$ cat src/rtl/ps2_key_sequencer_pkg.sv
// Shared constants and types for the PS/2 set-2 key sequencer: scan-code
// prefixes, control bytes, parser state encoding and the {ext,code} key id.
package ps2_key_sequencer_pkg;

  localparam logic [7:0] SC_EXT  = 8'hE0;
  localparam logic [7:0] SC_BRK  = 8'hF0;
  localparam logic [7:0] SC_BAT  = 8'hAA;
  localparam logic [7:0] SC_ACK  = 8'hFA;
  localparam logic [7:0] SC_RSND = 8'hFE;
  localparam logic [7:0] SC_ERR0 = 8'h00;
  localparam logic [7:0] SC_ERR1 = 8'hFF;

  typedef enum logic [1:0] {
    ST_IDLE   = 2'd0,
    ST_POP    = 2'd1,
    ST_DECODE = 2'd2,
    ST_EMIT   = 2'd3
  } seq_state_t;

  typedef struct packed {
    logic       ext;
    logic [7:0] code;
  } key_id_t;

  // Keyboard housekeeping bytes that never describe a key action.
  function automatic logic is_ctrl_code(input logic [7:0] b);
    return (b == SC_BAT) || (b == SC_ACK) || (b == SC_RSND) ||
           (b == SC_ERR0) || (b == SC_ERR1);
  endfunction

  function automatic key_id_t mk_key_id(input logic ext, input logic [7:0] code);
    key_id_t k;
    k.ext  = ext;
    k.code = code;
    return k;
  endfunction

endpackage

$ cat src/rtl/ps2_key_sequencer_if.sv
// Byte-FIFO pop handshake from ps2_keyboard plus the valid/ready key-event
// port. master = the sequencer, slave = keyboard FIFO / event consumer side.
interface ps2_key_sequencer_if;
  logic [7:0] kb_data;
  logic       kb_ready;
  logic       kb_overflow;
  logic       kb_nextdata_n;
  logic       evt_valid;
  logic       evt_ready;
  logic [7:0] evt_code;
  logic       evt_ext;
  logic       evt_break;

  modport master (
    input  kb_data,
    input  kb_ready,
    input  kb_overflow,
    output kb_nextdata_n,
    output evt_valid,
    input  evt_ready,
    output evt_code,
    output evt_ext,
    output evt_break
  );

  modport slave (
    output kb_data,
    output kb_ready,
    output kb_overflow,
    input  kb_nextdata_n,
    input  evt_valid,
    output evt_ready,
    input  evt_code,
    input  evt_ext,
    input  evt_break
  );
endinterface

$ cat src/rtl/ps2_key_sequencer.sv
// PS/2 set-2 scan-code parser: pops the keyboard FIFO, folds E0/F0 prefixes
// and emits one make/break event per key action. Define TYPEMATIC_FILTER_EN
// to drop auto-repeat makes of the currently held key.
//
// state  | meaning
// IDLE   | wait for a FIFO byte, capture head into byte_r
// POP    | kb_nextdata_n low for one cycle
// DECODE | classify byte_r: prefix, control byte, or key code
// EMIT   | event presented, held until evt_ready
module ps2_key_sequencer
  import ps2_key_sequencer_pkg::*;
#(
  parameter int CNT_W = 8
) (
  input  logic                 clk,
  input  logic                 rst,
  ps2_key_sequencer_if.master  bus,
  output logic                 key_held,
  output logic [8:0]           held_code,
  output logic [CNT_W-1:0]     press_count,
  output logic                 ovf_sticky
);

  seq_state_t       state_q, state_d;
  logic [7:0]       byte_r;
  logic             ext_pend, brk_pend;
  logic             ext_pend_d, brk_pend_d;
  logic             capture, load_evt, pop_n;
  logic             repeat_hit, accept;

  logic [7:0]       evt_code_q;
  logic             evt_ext_q, evt_brk_q;
  logic             key_held_q;
  key_id_t          held_id_q;
  key_id_t          evt_id;
  logic [CNT_W-1:0] press_count_q;
  logic             ovf_q;

`ifdef TYPEMATIC_FILTER_EN
  assign repeat_hit = !brk_pend && key_held_q &&
                      (mk_key_id(ext_pend, byte_r) == held_id_q);
`else
  assign repeat_hit = 1'b0;
`endif

  assign accept = (state_q == ST_EMIT) && bus.evt_ready;
  assign evt_id = mk_key_id(evt_ext_q, evt_code_q);

  always_ff @(posedge clk) begin
    if (rst) begin
      state_q  <= ST_IDLE;
      ext_pend <= 1'b0;
      brk_pend <= 1'b0;
    end else begin
      state_q  <= state_d;
      ext_pend <= ext_pend_d;
      brk_pend <= brk_pend_d;
    end
  end

  always_comb begin
    state_d    = state_q;
    ext_pend_d = ext_pend;
    brk_pend_d = brk_pend;
    capture    = 1'b0;
    load_evt   = 1'b0;
    pop_n      = 1'b1;
    case (state_q)
      ST_IDLE: begin
        if (bus.kb_ready) begin
          capture = 1'b1;
          state_d = ST_POP;
        end
      end
      ST_POP: begin
        pop_n   = 1'b0;
        state_d = ST_DECODE;
      end
      ST_DECODE: begin
        state_d = ST_IDLE;
        if (byte_r == SC_EXT) begin
          ext_pend_d = 1'b1;
        end else if (byte_r == SC_BRK) begin
          brk_pend_d = 1'b1;
        end else begin
          // Any non-prefix byte terminates the sequence, emitted or not.
          ext_pend_d = 1'b0;
          brk_pend_d = 1'b0;
          if (!is_ctrl_code(byte_r) && !repeat_hit) begin
            load_evt = 1'b1;
            state_d  = ST_EMIT;
          end
        end
      end
      ST_EMIT: begin
        if (bus.evt_ready) state_d = ST_IDLE;
      end
      default: state_d = ST_IDLE;
    endcase
  end

  always_ff @(posedge clk) begin
    if (rst) begin
      byte_r <= 8'h00;
    end else if (capture) begin
      byte_r <= bus.kb_data;
    end
  end

  always_ff @(posedge clk) begin
    if (rst) begin
      evt_code_q <= 8'h00;
      evt_ext_q  <= 1'b0;
      evt_brk_q  <= 1'b0;
    end else if (load_evt) begin
      evt_code_q <= byte_r;
      evt_ext_q  <= ext_pend;
      evt_brk_q  <= brk_pend;
    end
  end

  // Held-key tracking only follows events the consumer actually took.
  always_ff @(posedge clk) begin
    if (rst) begin
      key_held_q    <= 1'b0;
      held_id_q     <= '0;
      press_count_q <= '0;
    end else if (accept) begin
      if (!evt_brk_q) begin
        key_held_q    <= 1'b1;
        held_id_q     <= evt_id;
        press_count_q <= press_count_q + CNT_W'(1);
      end else if (evt_id == held_id_q) begin
        key_held_q <= 1'b0;
      end
    end
  end

  always_ff @(posedge clk) begin
    if (rst) begin
      ovf_q <= 1'b0;
    end else if (bus.kb_overflow) begin
      ovf_q <= 1'b1;
    end
  end

  assign bus.kb_nextdata_n = pop_n;
  assign bus.evt_valid     = (state_q == ST_EMIT);
  assign bus.evt_code      = evt_code_q;
  assign bus.evt_ext       = evt_ext_q;
  assign bus.evt_break     = evt_brk_q;

  assign key_held    = key_held_q;
  assign held_code   = held_id_q;
  assign press_count = press_count_q;
  assign ovf_sticky  = ovf_q;

endmodule

$ cat src/flat_wrapper.sv
// flat-port wrapper written by rule: the top's interface ports become plain ports
module ps2_key_sequencer_flat import ps2_key_sequencer_pkg::*;
#(
  parameter int CNT_W = 8
)
  (clk, rst, key_held, held_code, press_count, ovf_sticky, bus_kb_data, bus_kb_ready, bus_kb_overflow, bus_kb_nextdata_n, bus_evt_valid, bus_evt_ready, bus_evt_code, bus_evt_ext, bus_evt_break);
  ps2_key_sequencer_if bus_i ();
  input  logic clk;
  input  logic rst;
  output logic key_held;
  output logic [8:0] held_code;
  output logic [CNT_W-1:0] press_count;
  output logic ovf_sticky;
  input wire logic [$bits(bus_i.kb_data)-1:0] bus_kb_data;
  input wire logic [$bits(bus_i.kb_ready)-1:0] bus_kb_ready;
  input wire logic [$bits(bus_i.kb_overflow)-1:0] bus_kb_overflow;
  output wire logic [$bits(bus_i.kb_nextdata_n)-1:0] bus_kb_nextdata_n;
  output wire logic [$bits(bus_i.evt_valid)-1:0] bus_evt_valid;
  input wire logic [$bits(bus_i.evt_ready)-1:0] bus_evt_ready;
  output wire logic [$bits(bus_i.evt_code)-1:0] bus_evt_code;
  output wire logic [$bits(bus_i.evt_ext)-1:0] bus_evt_ext;
  output wire logic [$bits(bus_i.evt_break)-1:0] bus_evt_break;
  assign bus_i.kb_data = bus_kb_data;
  assign bus_i.kb_ready = bus_kb_ready;
  assign bus_i.kb_overflow = bus_kb_overflow;
  assign bus_kb_nextdata_n = bus_i.kb_nextdata_n;
  assign bus_evt_valid = bus_i.evt_valid;
  assign bus_i.evt_ready = bus_evt_ready;
  assign bus_evt_code = bus_i.evt_code;
  assign bus_evt_ext = bus_i.evt_ext;
  assign bus_evt_break = bus_i.evt_break;
  ps2_key_sequencer #(.CNT_W(CNT_W)) u_core (.clk(clk), .rst(rst), .bus(bus_i), .key_held(key_held), .held_code(held_code), .press_count(press_count), .ovf_sticky(ovf_sticky));
endmodule
$ cat config.mk
export PLATFORM = ihp-sg13g2
export DESIGN_NAME = ps2_key_sequencer_flat
export DESIGN_NICKNAME = d
export VERILOG_FILES = /design/src/rtl/ps2_key_sequencer_pkg.sv /design/src/rtl/ps2_key_sequencer_if.sv /design/src/rtl/ps2_key_sequencer.sv /design/src/flat_wrapper.sv
export SDC_FILE = /design/constraint.sdc
export NUM_CORES = 1
export LEC_CHECK = 0
export BUFFER_PORTS_ARGS = -buffer_cell sg13g2_buf_1
export CORE_MARGIN = 20
export CORE_UTILIZATION = 35
export DETAILED_ROUTE_END_ITERATION = 12
export GPL_ROUTABILITY_DRIVEN = 0
export GPL_TIMING_DRIVEN = 0
export PLACE_DENSITY = 0.57
export SYNTH_ARGS = -nofsm -noshare
export SYNTH_HDL_FRONTEND = slang
export SYNTH_SLANG_ARGS = --single-unit
$ cat constraint.sdc
create_clock -name clk -period 1.5 [get_ports clk]
set_input_delay 0.075 -clock clk [delete_from_list [all_inputs] [get_ports clk]]
set_output_delay 0.075 -clock clk [all_outputs]
set_load 0.05 [all_outputs]
* Word level (Yosys, flattened, before mapping)
Index checks and enable logic that the tools add are counted.
Word-level totals: output and inout bits 31, register bits after elaboration 41
Operators by class: add/subtract/negate cells 1, multiplexer cells 18, reduce and logical (&&, ||, !) cells 12, equal/unequal tests 14, bitwise operators 2
Operators with widths (number):
- $eq A8 B8 Y1 const B | 6
- $mux W1 | 12
- $mux W2 | 5
- $reduce_and A2 Y1 | 5
- $eq A9 B9 Y1 | 1
- $add A8 B1 Y8 const B | 1
- $logic_not A8 Y1 | 1
- $pmux W2 S4 | 1
- $eq A2 B2 Y1 const B | 2
- $logic_or A1 B1 Y1 | 4
- $ne A2 B1 Y1 const B | 2
- $ne A2 B2 Y1 const B | 2
- $eq A2 B1 Y1 const B | 1
- $logic_not A2 Y1 | 1
- $not A1 Y1 | 2
- $logic_and A1 B1 Y1 | 1

* Logic depth before layout (Yosys ltp)
Gate-level depths: netlist (run 1).
depth after elaboration 9, mapped depth 6, depth with buffers taken out 5

* Least setup slack after synthesis (run 1)
Ideal clock, no wire load.
path type reg2reg, start point register u_core.press_count_q[1], in the netlist u_core.press_count[1], end point register u_core.press_count_q[7], in the netlist u_core.press_count[7], path slack 0.408 ns, setup time 0.122 ns, required time 1.378 ns, data arrival time 0.970 ns, stages on the path, launching flop included 6, cells stage by stage dfrbpq_1 nand4_1 nor3_2 nand4_1 xor2_1 nor2_1
Between the ends: cells in the longest elaborated chain, start to end 1
RTL lines:
- start: declaration | RTL line ps2_key_sequencer.sv:36 | logic [CNT_W-1:0] press_count_q;
- start signal: assignment | RTL line ps2_key_sequencer.sv:132 | press_count_q <= press_count_q + CNT_W'(1);
- $add A8 B1 Y8 | RTL line ps2_key_sequencer.sv:132
No other way between the ends. A chain may end at the register's enable or synchronous reset.

* Worst setup path after layout (run 1)
start point register u_core.state_q[0], end point register u_core.held_id_q, in the netlist u_core.held_code[2]
Between the ends: cells in the longest elaborated chain, start to end 3
RTL lines:
- start: declaration | RTL line ps2_key_sequencer.sv:24 | seq_state_t state_q, state_d;
- start signal: assignment | RTL line ps2_key_sequencer.sv:55 | state_q <= state_d;
- $eq A2 B2 Y1 | RTL line ps2_key_sequencer.sv:46 | assign accept = (state_q == ST_EMIT) && bus.evt_ready;
- $logic_and A1 B1 Y1 | RTL line ps2_key_sequencer.sv:46
- $reduce_and A2 Y1 (no line)
- end signal: assignment | RTL line ps2_key_sequencer.sv:131 | held_id_q <= evt_id;
- end: declaration | RTL line ps2_key_sequencer.sv:34 | key_id_t held_id_q;
No other way between the ends.

==> results of run 1 <==
[critical path, delay by kind of cell (launching register included)]
family	cells	cell delay, ns
flops	1	0.23
compound gates	1	0.08
simple gates	3	0.52
buf+inv	2	0.32
[worst max-delay path by stage]
stage / start / slack (ns) / to / cells after the start
4_1_cts: u_core.state_q[0] / 0.19 / u_core.held_code[2] / 6
2_1_floorplan: u_core.press_count[1] / 0.41 / u_core.press_count[7] / 5
5_1_grt: u_core.byte_r[1] / 0.05 / u_core.bus.evt_code[2] / 7
3_5_place_dp: u_core.state_q[0] / 0.20 / u_core.held_code[2] / 6
6_report: u_core.state_q[0] / 0.22 / u_core.held_code[2] / 6
3_3_place_gp: u_core.state_q[0] / 0.33 / u_core.press_count[7] / 5
[flip-flops by register name, summed over array words and instances, names as in the netlist]
register,flops
u_core.brk_pend,1
u_core.byte_r,8
u_core.bus.evt_code,8
u_core.press_count,8
u_core.ovf_sticky,1
u_core.bus.evt_ext,1
u_core.bus.evt_break,1
u_core.held_code,9
u_core.key_held,1
u_core.ext_pend,1
u_core.state_q,2
[cell type report]
class / instances / area, µm²
sequential: 41 / 2010
buffer: 10 / 78.0
clock inverter: 7 / 38.1
inverter: 2 / 10.9
fill: 591 / 4990
timing repair buffer: 56 / 452
clock buffer: 9 / 131
multi-input combinational: 153 / 1430
tie: 41 / 298
[synth_stat cells]
cell type and instances:
a21oi_1 34, a21oi_2 1, a221oi_1 1, and2_1 3, and3_1 2, and4_1 1, buf_1 7, buf_2 3
dfrbpq_1 41, inv_1 2, nand2_1 48, nand2b_1 13, nand3_1 4, nand4_1 6, nor2_1 12, nor2b_2 1
nor3_1 2, nor3_2 1, nor4_1 4, o21ai_1 1, or2_1 1, or3_1 1, tiehi 1, xnor2_1 12
xor2_1 5
[where the power goes]
group | switching (mW) | total, mW | internal [mW]
Clock | 0.262 | 0.497 | 0.234
Sequential | 0.0256 | 1.54 | 1.52
Combinational | 0.0944 | 0.157 | 0.0624
Total | 0.382 | 2.20 | 1.81
[cell families after synthesis]
group	synth area share
buffers and inverters	0.0252
flip-flops	0.569
AO/OA/AOI/OAI	0.0981
other	0.00205
XOR/XNOR	0.0699
AND/OR/NAND/NOR	0.236
[per-layer routing]
metal | global-route usage | wire length (µm) | up-vias
Metal1 | - | - | 901
Metal2 | 0.120 | 3480 | 711
Metal3 | 0.0793 | 2990 | 8
Metal4 | 0 | 27 | 0
Metal5 | 0 | 0 | -
==> reports/summary.log, run 1 <==
[outcome] run status complete, no violations
[worst_setup_path] source of the worst register-to-register timing path u_core.state_q[0]
[clock_network] Clock transition at path regs 0.05 ns
[synthesis] biggest area contributors in the synthesized netlist dfrbpq_1 57%, nand2_1 9.9%, a21oi_1 8.7%
[floorplanning] Core Box Area 9430 µm²
[timing] aggregate negative setup slack 0 ns
[cells_and_area] most frequent cells in the layout 58 x buf_1, 48 x nand2_1, 41 x dfrbpq_1, 41 x tiehi, 34 x a21oi_1
[pwr] Overall Power 2.20 mW
[pwr] Leakage Power 321 nW
[floorplanning] overall die height 140 µm
[cells_and_area] number of diodes 0
[cells_and_area] area of all placed cells without fillers 4440 µm²
[clock_network] sinks on the clock net 41
[cells_and_area] post-layout util 0.471
[timing] setup slack of the critical path after layout 0.223 ns
[floorplanning] Horiz. Die Dim 140 µm
[drt] Avg Vias per Cell 5.08
[placement] number of buffers inserted by port buffering 42
[min_path] hold wc startpoint bus_kb_data[0]
[worst_setup_path] largest fanout of any net on the critical path 8
[worst_setup_path] WP data required 1.60 ns
[placement] worst slack at placement 0.203 ns
[min_path] hold depth 3
[worst_setup_path] ordered list of cells on the worst path nand3_1, nor2_1, buf_2, buf_1, nand2_1, a21oi_1
[drt] DRC Markers 0
[grt] vias in the first global route 1705
[worst_setup_path] data arrival time at the worst-slack endpoint 1.38 ns
[drt] 1st-pass router iterations 4
[floorplanning] number of cell rows 25
[floorplanning] Well Taps 0
[run] Maximum Capacitance Violations 0
[grt] remaining global-route overflow 0
[drt] detailed-route wire length 6490 µm
[placement] Cell Area, Placed 4190 µm²
[pwr] worst ir drop on vdd 2.75 mV
[timing] pins over their fanout limit 0
[placement] cell count after placement 298
[timing] worst hold slack after final layout 0.0156 ns
[worst_setup_path] class of the most critical setup path reg -> reg
[grt] antenna violations before repair 0
[worst_setup_path] delay of the slowest critical-path stage 0.24 ns
[worst_setup_path] flop2flop setup slack 0.22 ns
[synthesis] Yosys top cell area share 0.569
[cells_and_area] leading cell type in the layout, fill and taps excluded buf_1
[cells_and_area] area grow syn2layout 25.8%
[clock_network] CTS Root Cell buf_4
[clock_network] number of CTS-inserted buffers 9
[placement] HPWL after detailed placement 4970 µm
[clock_network] postcts setup bufs 0
[synthesis] gate count of the mapped netlist 207
[clock_network] Max clock buf depth 2
[grt] wire length of the first global-routing pass 10500 µm
[worst_setup_path] Worst path slowest cell nand3_1
[timing] skew final 0.00248 ns
[clock_network] count of cells resized by post-cts repair 0
[synthesis] sequential fraction of the synthesis area 0.569
[synthesis] cell area after synthesis 3530 µm²
[timing] final count of hold timing violations 0
[drt] via count 1620
[cells_and_area] fraction of layout cells with a size suffix above 1 0.0470
[pwr] power density over cell area 494 nW/µm²
[drt] DR WL/cell 20.4 µm
[timing] Max Freq 783 MHz
[worst_setup_path] kind of capture point of the worst setup path flop
[floorplanning] Initial Utilization 0.374
[min_path] Worst Hold Class in -> reg
[synthesis] count of unique library cells instantiated by Yosys 25
[clock_network] H-tree lvl count 3
[synthesis] cell type with the highest aggregate area in the netlist dfrbpq_1
[clock_network] Hold-fix buffers, CTS 4
[cells_and_area] number of nets in the finished design 327
[min_path] end point of the worst hold path u_core.byte_r[0]
[timing] final count of pins violating max slew 0
[timing] worst max-slew margin expressed relative to the limit 0.906
[timing] post-route fraction of the period consumed by the critical path 0.851
[clock_network] later-pin clock latency in the skew report 0.23 ns
[grt] overall track demand over capacity in global routing 0.0485
[synthesis] average cell area after synthesis 17.1 µm²
[timing] min Tclk post-route 1.28 ns
[drt] final antenna-violating net count 0
[worst_setup_path] FF-to-FF path depth 6
[timing] number of setup violations in the final report 0
[synthesis] Warnings, synthesis 1
[timing] RSZ-0062 raised after global routing false
[clock_network] clock tree from TritonCTS built
[drt] initial detailed-routing violation count 43
[timing] Worst Tran Pin Value 0.235 ns
[cells_and_area] count of placed standard cells in the final layout, fillers left out 319
[synthesis] flip-flop and latch count after synthesis 41
[floorplanning] floorplan die area 19700 µm²
[worst_setup_path] launching element type of the critical path flop
[floorplanning] number of placed I/O pins 44
[grt] maximum number of pins on one net before global-route repair 9
[worst_setup_path] reg2reg end u_core.held_code[2]
Note: power is estimated with default switching activity, not from simulation.
==> inputs of run 2 (changes only) <==
--- a/config.mk
+++ b/config.mk
@@ -10,7 +10,6 @@
 export CORE_UTILIZATION = 35
 export DETAILED_ROUTE_END_ITERATION = 12
 export GPL_ROUTABILITY_DRIVEN = 0
-export GPL_TIMING_DRIVEN = 0
 export PLACE_DENSITY = 0.57
 export SYNTH_ARGS = -nofsm -noshare
 export SYNTH_HDL_FRONTEND = slang
==> constraint.sdc (replaced) <==
create_clock -name clk -period 1.5 [get_ports clk]
set_input_delay 0.3 -clock clk [delete_from_list [all_inputs] [get_ports clk]]
set_output_delay 0.3 -clock clk [all_outputs]
set_load 0.05 [all_outputs]
==> run 2 against run 1 <==
  * Die area is the same
  * Critical path depth is the same
  * Sequential power is essentially flat
  * Worst hold slack gained 0.22 ns
  * Global-route usage shrank 0.30 points
  * Total power shrank 0.65%
  * Maximum frequency grew 5.4%
  * Largest power group unchanged
==> reports/summary.log, run 2 (synthesis results as in run 1) <==
[grt] Metal3 routing resource usage after global routing 0.0746
[grt] fraction of Metal2 tracks used by global routing 0.112
[worst_setup_path] data arrival time at the worst-slack endpoint 1.32 ns
[worst_setup_path] cell seen most often among critical-path stages a21oi_1
[pwr] power density over cell area 503 nW/µm²
[clock_network] Max clock buf depth 2
[placement] HPWL after detailed placement 4810 µm
[worst_setup_path] flop2flop setup slack 0.29 ns
[timing] Worst Tran Pin Value 0.269 ns
[min_path] Worst Hold Class in -> reg
[floorplanning] floorplan die area 19700 µm²
[cells_and_area] post-layout util 0.460
[timing] skew final 0.00416 ns
[timing] post-route fraction of the period consumed by the critical path 0.808
[grt] overall track demand over capacity in global routing 0.0455
[clock_network] number of CTS-inserted buffers 9
[floorplanning] Well Taps 0
[worst_setup_path] reg2reg end u_core.bus.evt_code[0]
[cells_and_area] max reg flops 9
[min_path] hold depth 3
[worst_setup_path] launching element type of the critical path flop
[timing] pins over their fanout limit 0
[clock_network] postcts setup bufs 0
[clock_network] CTS Root Cell buf_4
[floorplanning] overall die height 140 µm
[clock_network] sinks on the clock net 41
[grt] grt peak-use layer Metal2
[run] Maximum Capacitance Violations 0
[min_path] hold wc startpoint bus_kb_overflow
[worst_setup_path] Worst path slowest cell a221oi_1
[cells_and_area] multi-input combinational cell area 1430 µm²
[timing] aggregate negative setup slack 0 ns
[worst_setup_path] class of the most critical setup path reg -> reg
[timing] worst hold slack after final layout 0.232 ns
[grt] vias in the first global route 1641
[floorplanning] number of placed I/O pins 44
[clock_network] Hold-fix buffers, CTS 0
[timing] min Tclk post-route 1.21 ns
[worst_setup_path] delay of the slowest critical-path stage 0.28 ns
[timing] Max Freq 826 MHz
[drt] final antenna-violating net count 0
[min_path] end point of the worst hold path u_core.ovf_sticky
[cells_and_area] number of nets in the finished design 317
[cells_and_area] leading cell type in the layout, fill and taps excluded buf_1
[drt] 1st-pass router iterations 4
[floorplanning] Initial Utilization 0.374
[worst_setup_path] kind of capture point of the worst setup path flop
[drt] detailed-route wire length 6130 µm
[grt] Metal4 demand-to-capacity share in global routing 0
[cells_and_area] area grow syn2layout 22.8%
[clock_network] H-tree lvl count 3
[grt] remaining global-route overflow 0
[placement] Cell Area, Placed 4170 µm²
[worst_setup_path] largest fanout of any net on the critical path 8
[timing] setup slack of the critical path after layout 0.289 ns
[cells_and_area] fill cell total of the finished layout 591
[pwr] worst ir drop on vdd 4.22 mV
[drt] initial detailed-routing violation count 63
[grt] wire length of the first global-routing pass 9910 µm
[clock_network] clock tree from TritonCTS built
[cells_and_area] area of all placed cells without fillers 4340 µm²
[timing] final count of pins violating max slew 0
[placement] number of buffers inserted by port buffering 43
[worst_setup_path] FF-to-FF path depth 6
[timing] worst max-slew margin expressed relative to the limit 0.893
[placement] cell count after placement 293
[clock_network] count of cells resized by post-cts repair 0
[timing] number of setup violations in the final report 0
[timing] final count of hold timing violations 0
[worst_setup_path] source of the worst register-to-register timing path u_core.byte_r[1]
[worst_setup_path] ordered list of cells on the worst path or3_1, a21oi_1, a221oi_1, buf_1, nand2b_1, a21oi_1
[cells_and_area] count of placed standard cells in the final layout, fillers left out 309
[outcome] run status complete, no violations
[grt] maximum number of pins on one net before global-route repair 9
[pwr] Overall Power 2.18 mW
[grt] antenna violations before repair 0
[cells_and_area] area occupied by registers 2010 µm²
[floorplanning] Core Box Area 9430 µm²
[cells_and_area] most frequent cells in the layout 54 x buf_1, 48 x nand2_1, 41 x dfrbpq_1, 41 x tiehi, 34 x a21oi_1
[floorplanning] Horiz. Die Dim 140 µm
[clock_network] later-pin clock latency in the skew report 0.23 ns
[timing] RSZ-0062 raised after global routing false
[pwr] Leakage Power 328 nW
[placement] worst slack at placement 0.174 ns
[drt] DR WL/cell 19.8 µm
[drt] Avg Vias per Cell 4.90
[drt] DRC Markers 0
[cells_and_area] number of diodes 0
[cells_and_area] fraction of layout cells with a size suffix above 1 0.0453
[worst_setup_path] WP data required 1.61 ns
[clock_network] Clock transition at path regs 0.05 ns
[drt] via count 1515
[floorplanning] number of cell rows 25
==> run 2: worst max path at each step <==
stage,start,endpoint
4_1_cts,u_core.byte_r[1],u_core.bus.evt_code[3]
2_1_floorplan,u_core.press_count[1],u_core.press_count[7]
3_3_place_gp,bus_evt_ready,u_core.held_code[7]
3_5_place_dp,bus_evt_ready,u_core.held_code[8]
6_report,u_core.byte_r[1],u_core.bus.evt_code[0]
5_1_grt,u_core.byte_r[1],u_core.bus.evt_code[1]
==> run 2: layout make-up <==
type | count | area share
multi-input cells | 153 | 0.329
flip-flops and latches | 41 | 0.463
clock inverters | 7 | 0.00878
inverters | 2 | 0.00251
repair buffers | 56 | 0.0979
tie cells | 41 | 0.0686
clock buffers | 9 | 0.0301
==> run 2: power breakdown <==
part / internal, mW / switching, mW / total, mW
clock: 0.234 / 0.261 / 0.496
sequential: 1.52 / 0.0260 / 1.54
combinational: 0.0531 / 0.0901 / 0.143
total: 1.80 / 0.378 / 2.18
==> run 2: worst max-delay path: cells and delay by family, from the launching register on <==
family | cells | cell delay, ns
AOI/OAI and AO/OA | 3 | 0.42
DFF | 1 | 0.27
and+or+nand+nor | 2 | 0.22
buffers and inverters | 1 | 0.18
==> run 2: layer usage <==
layer	up-vias	wire, µm
Metal2	630	3240
Metal4	0	17
Metal1	883	-
Metal3	2	2870
Metal5	-	0
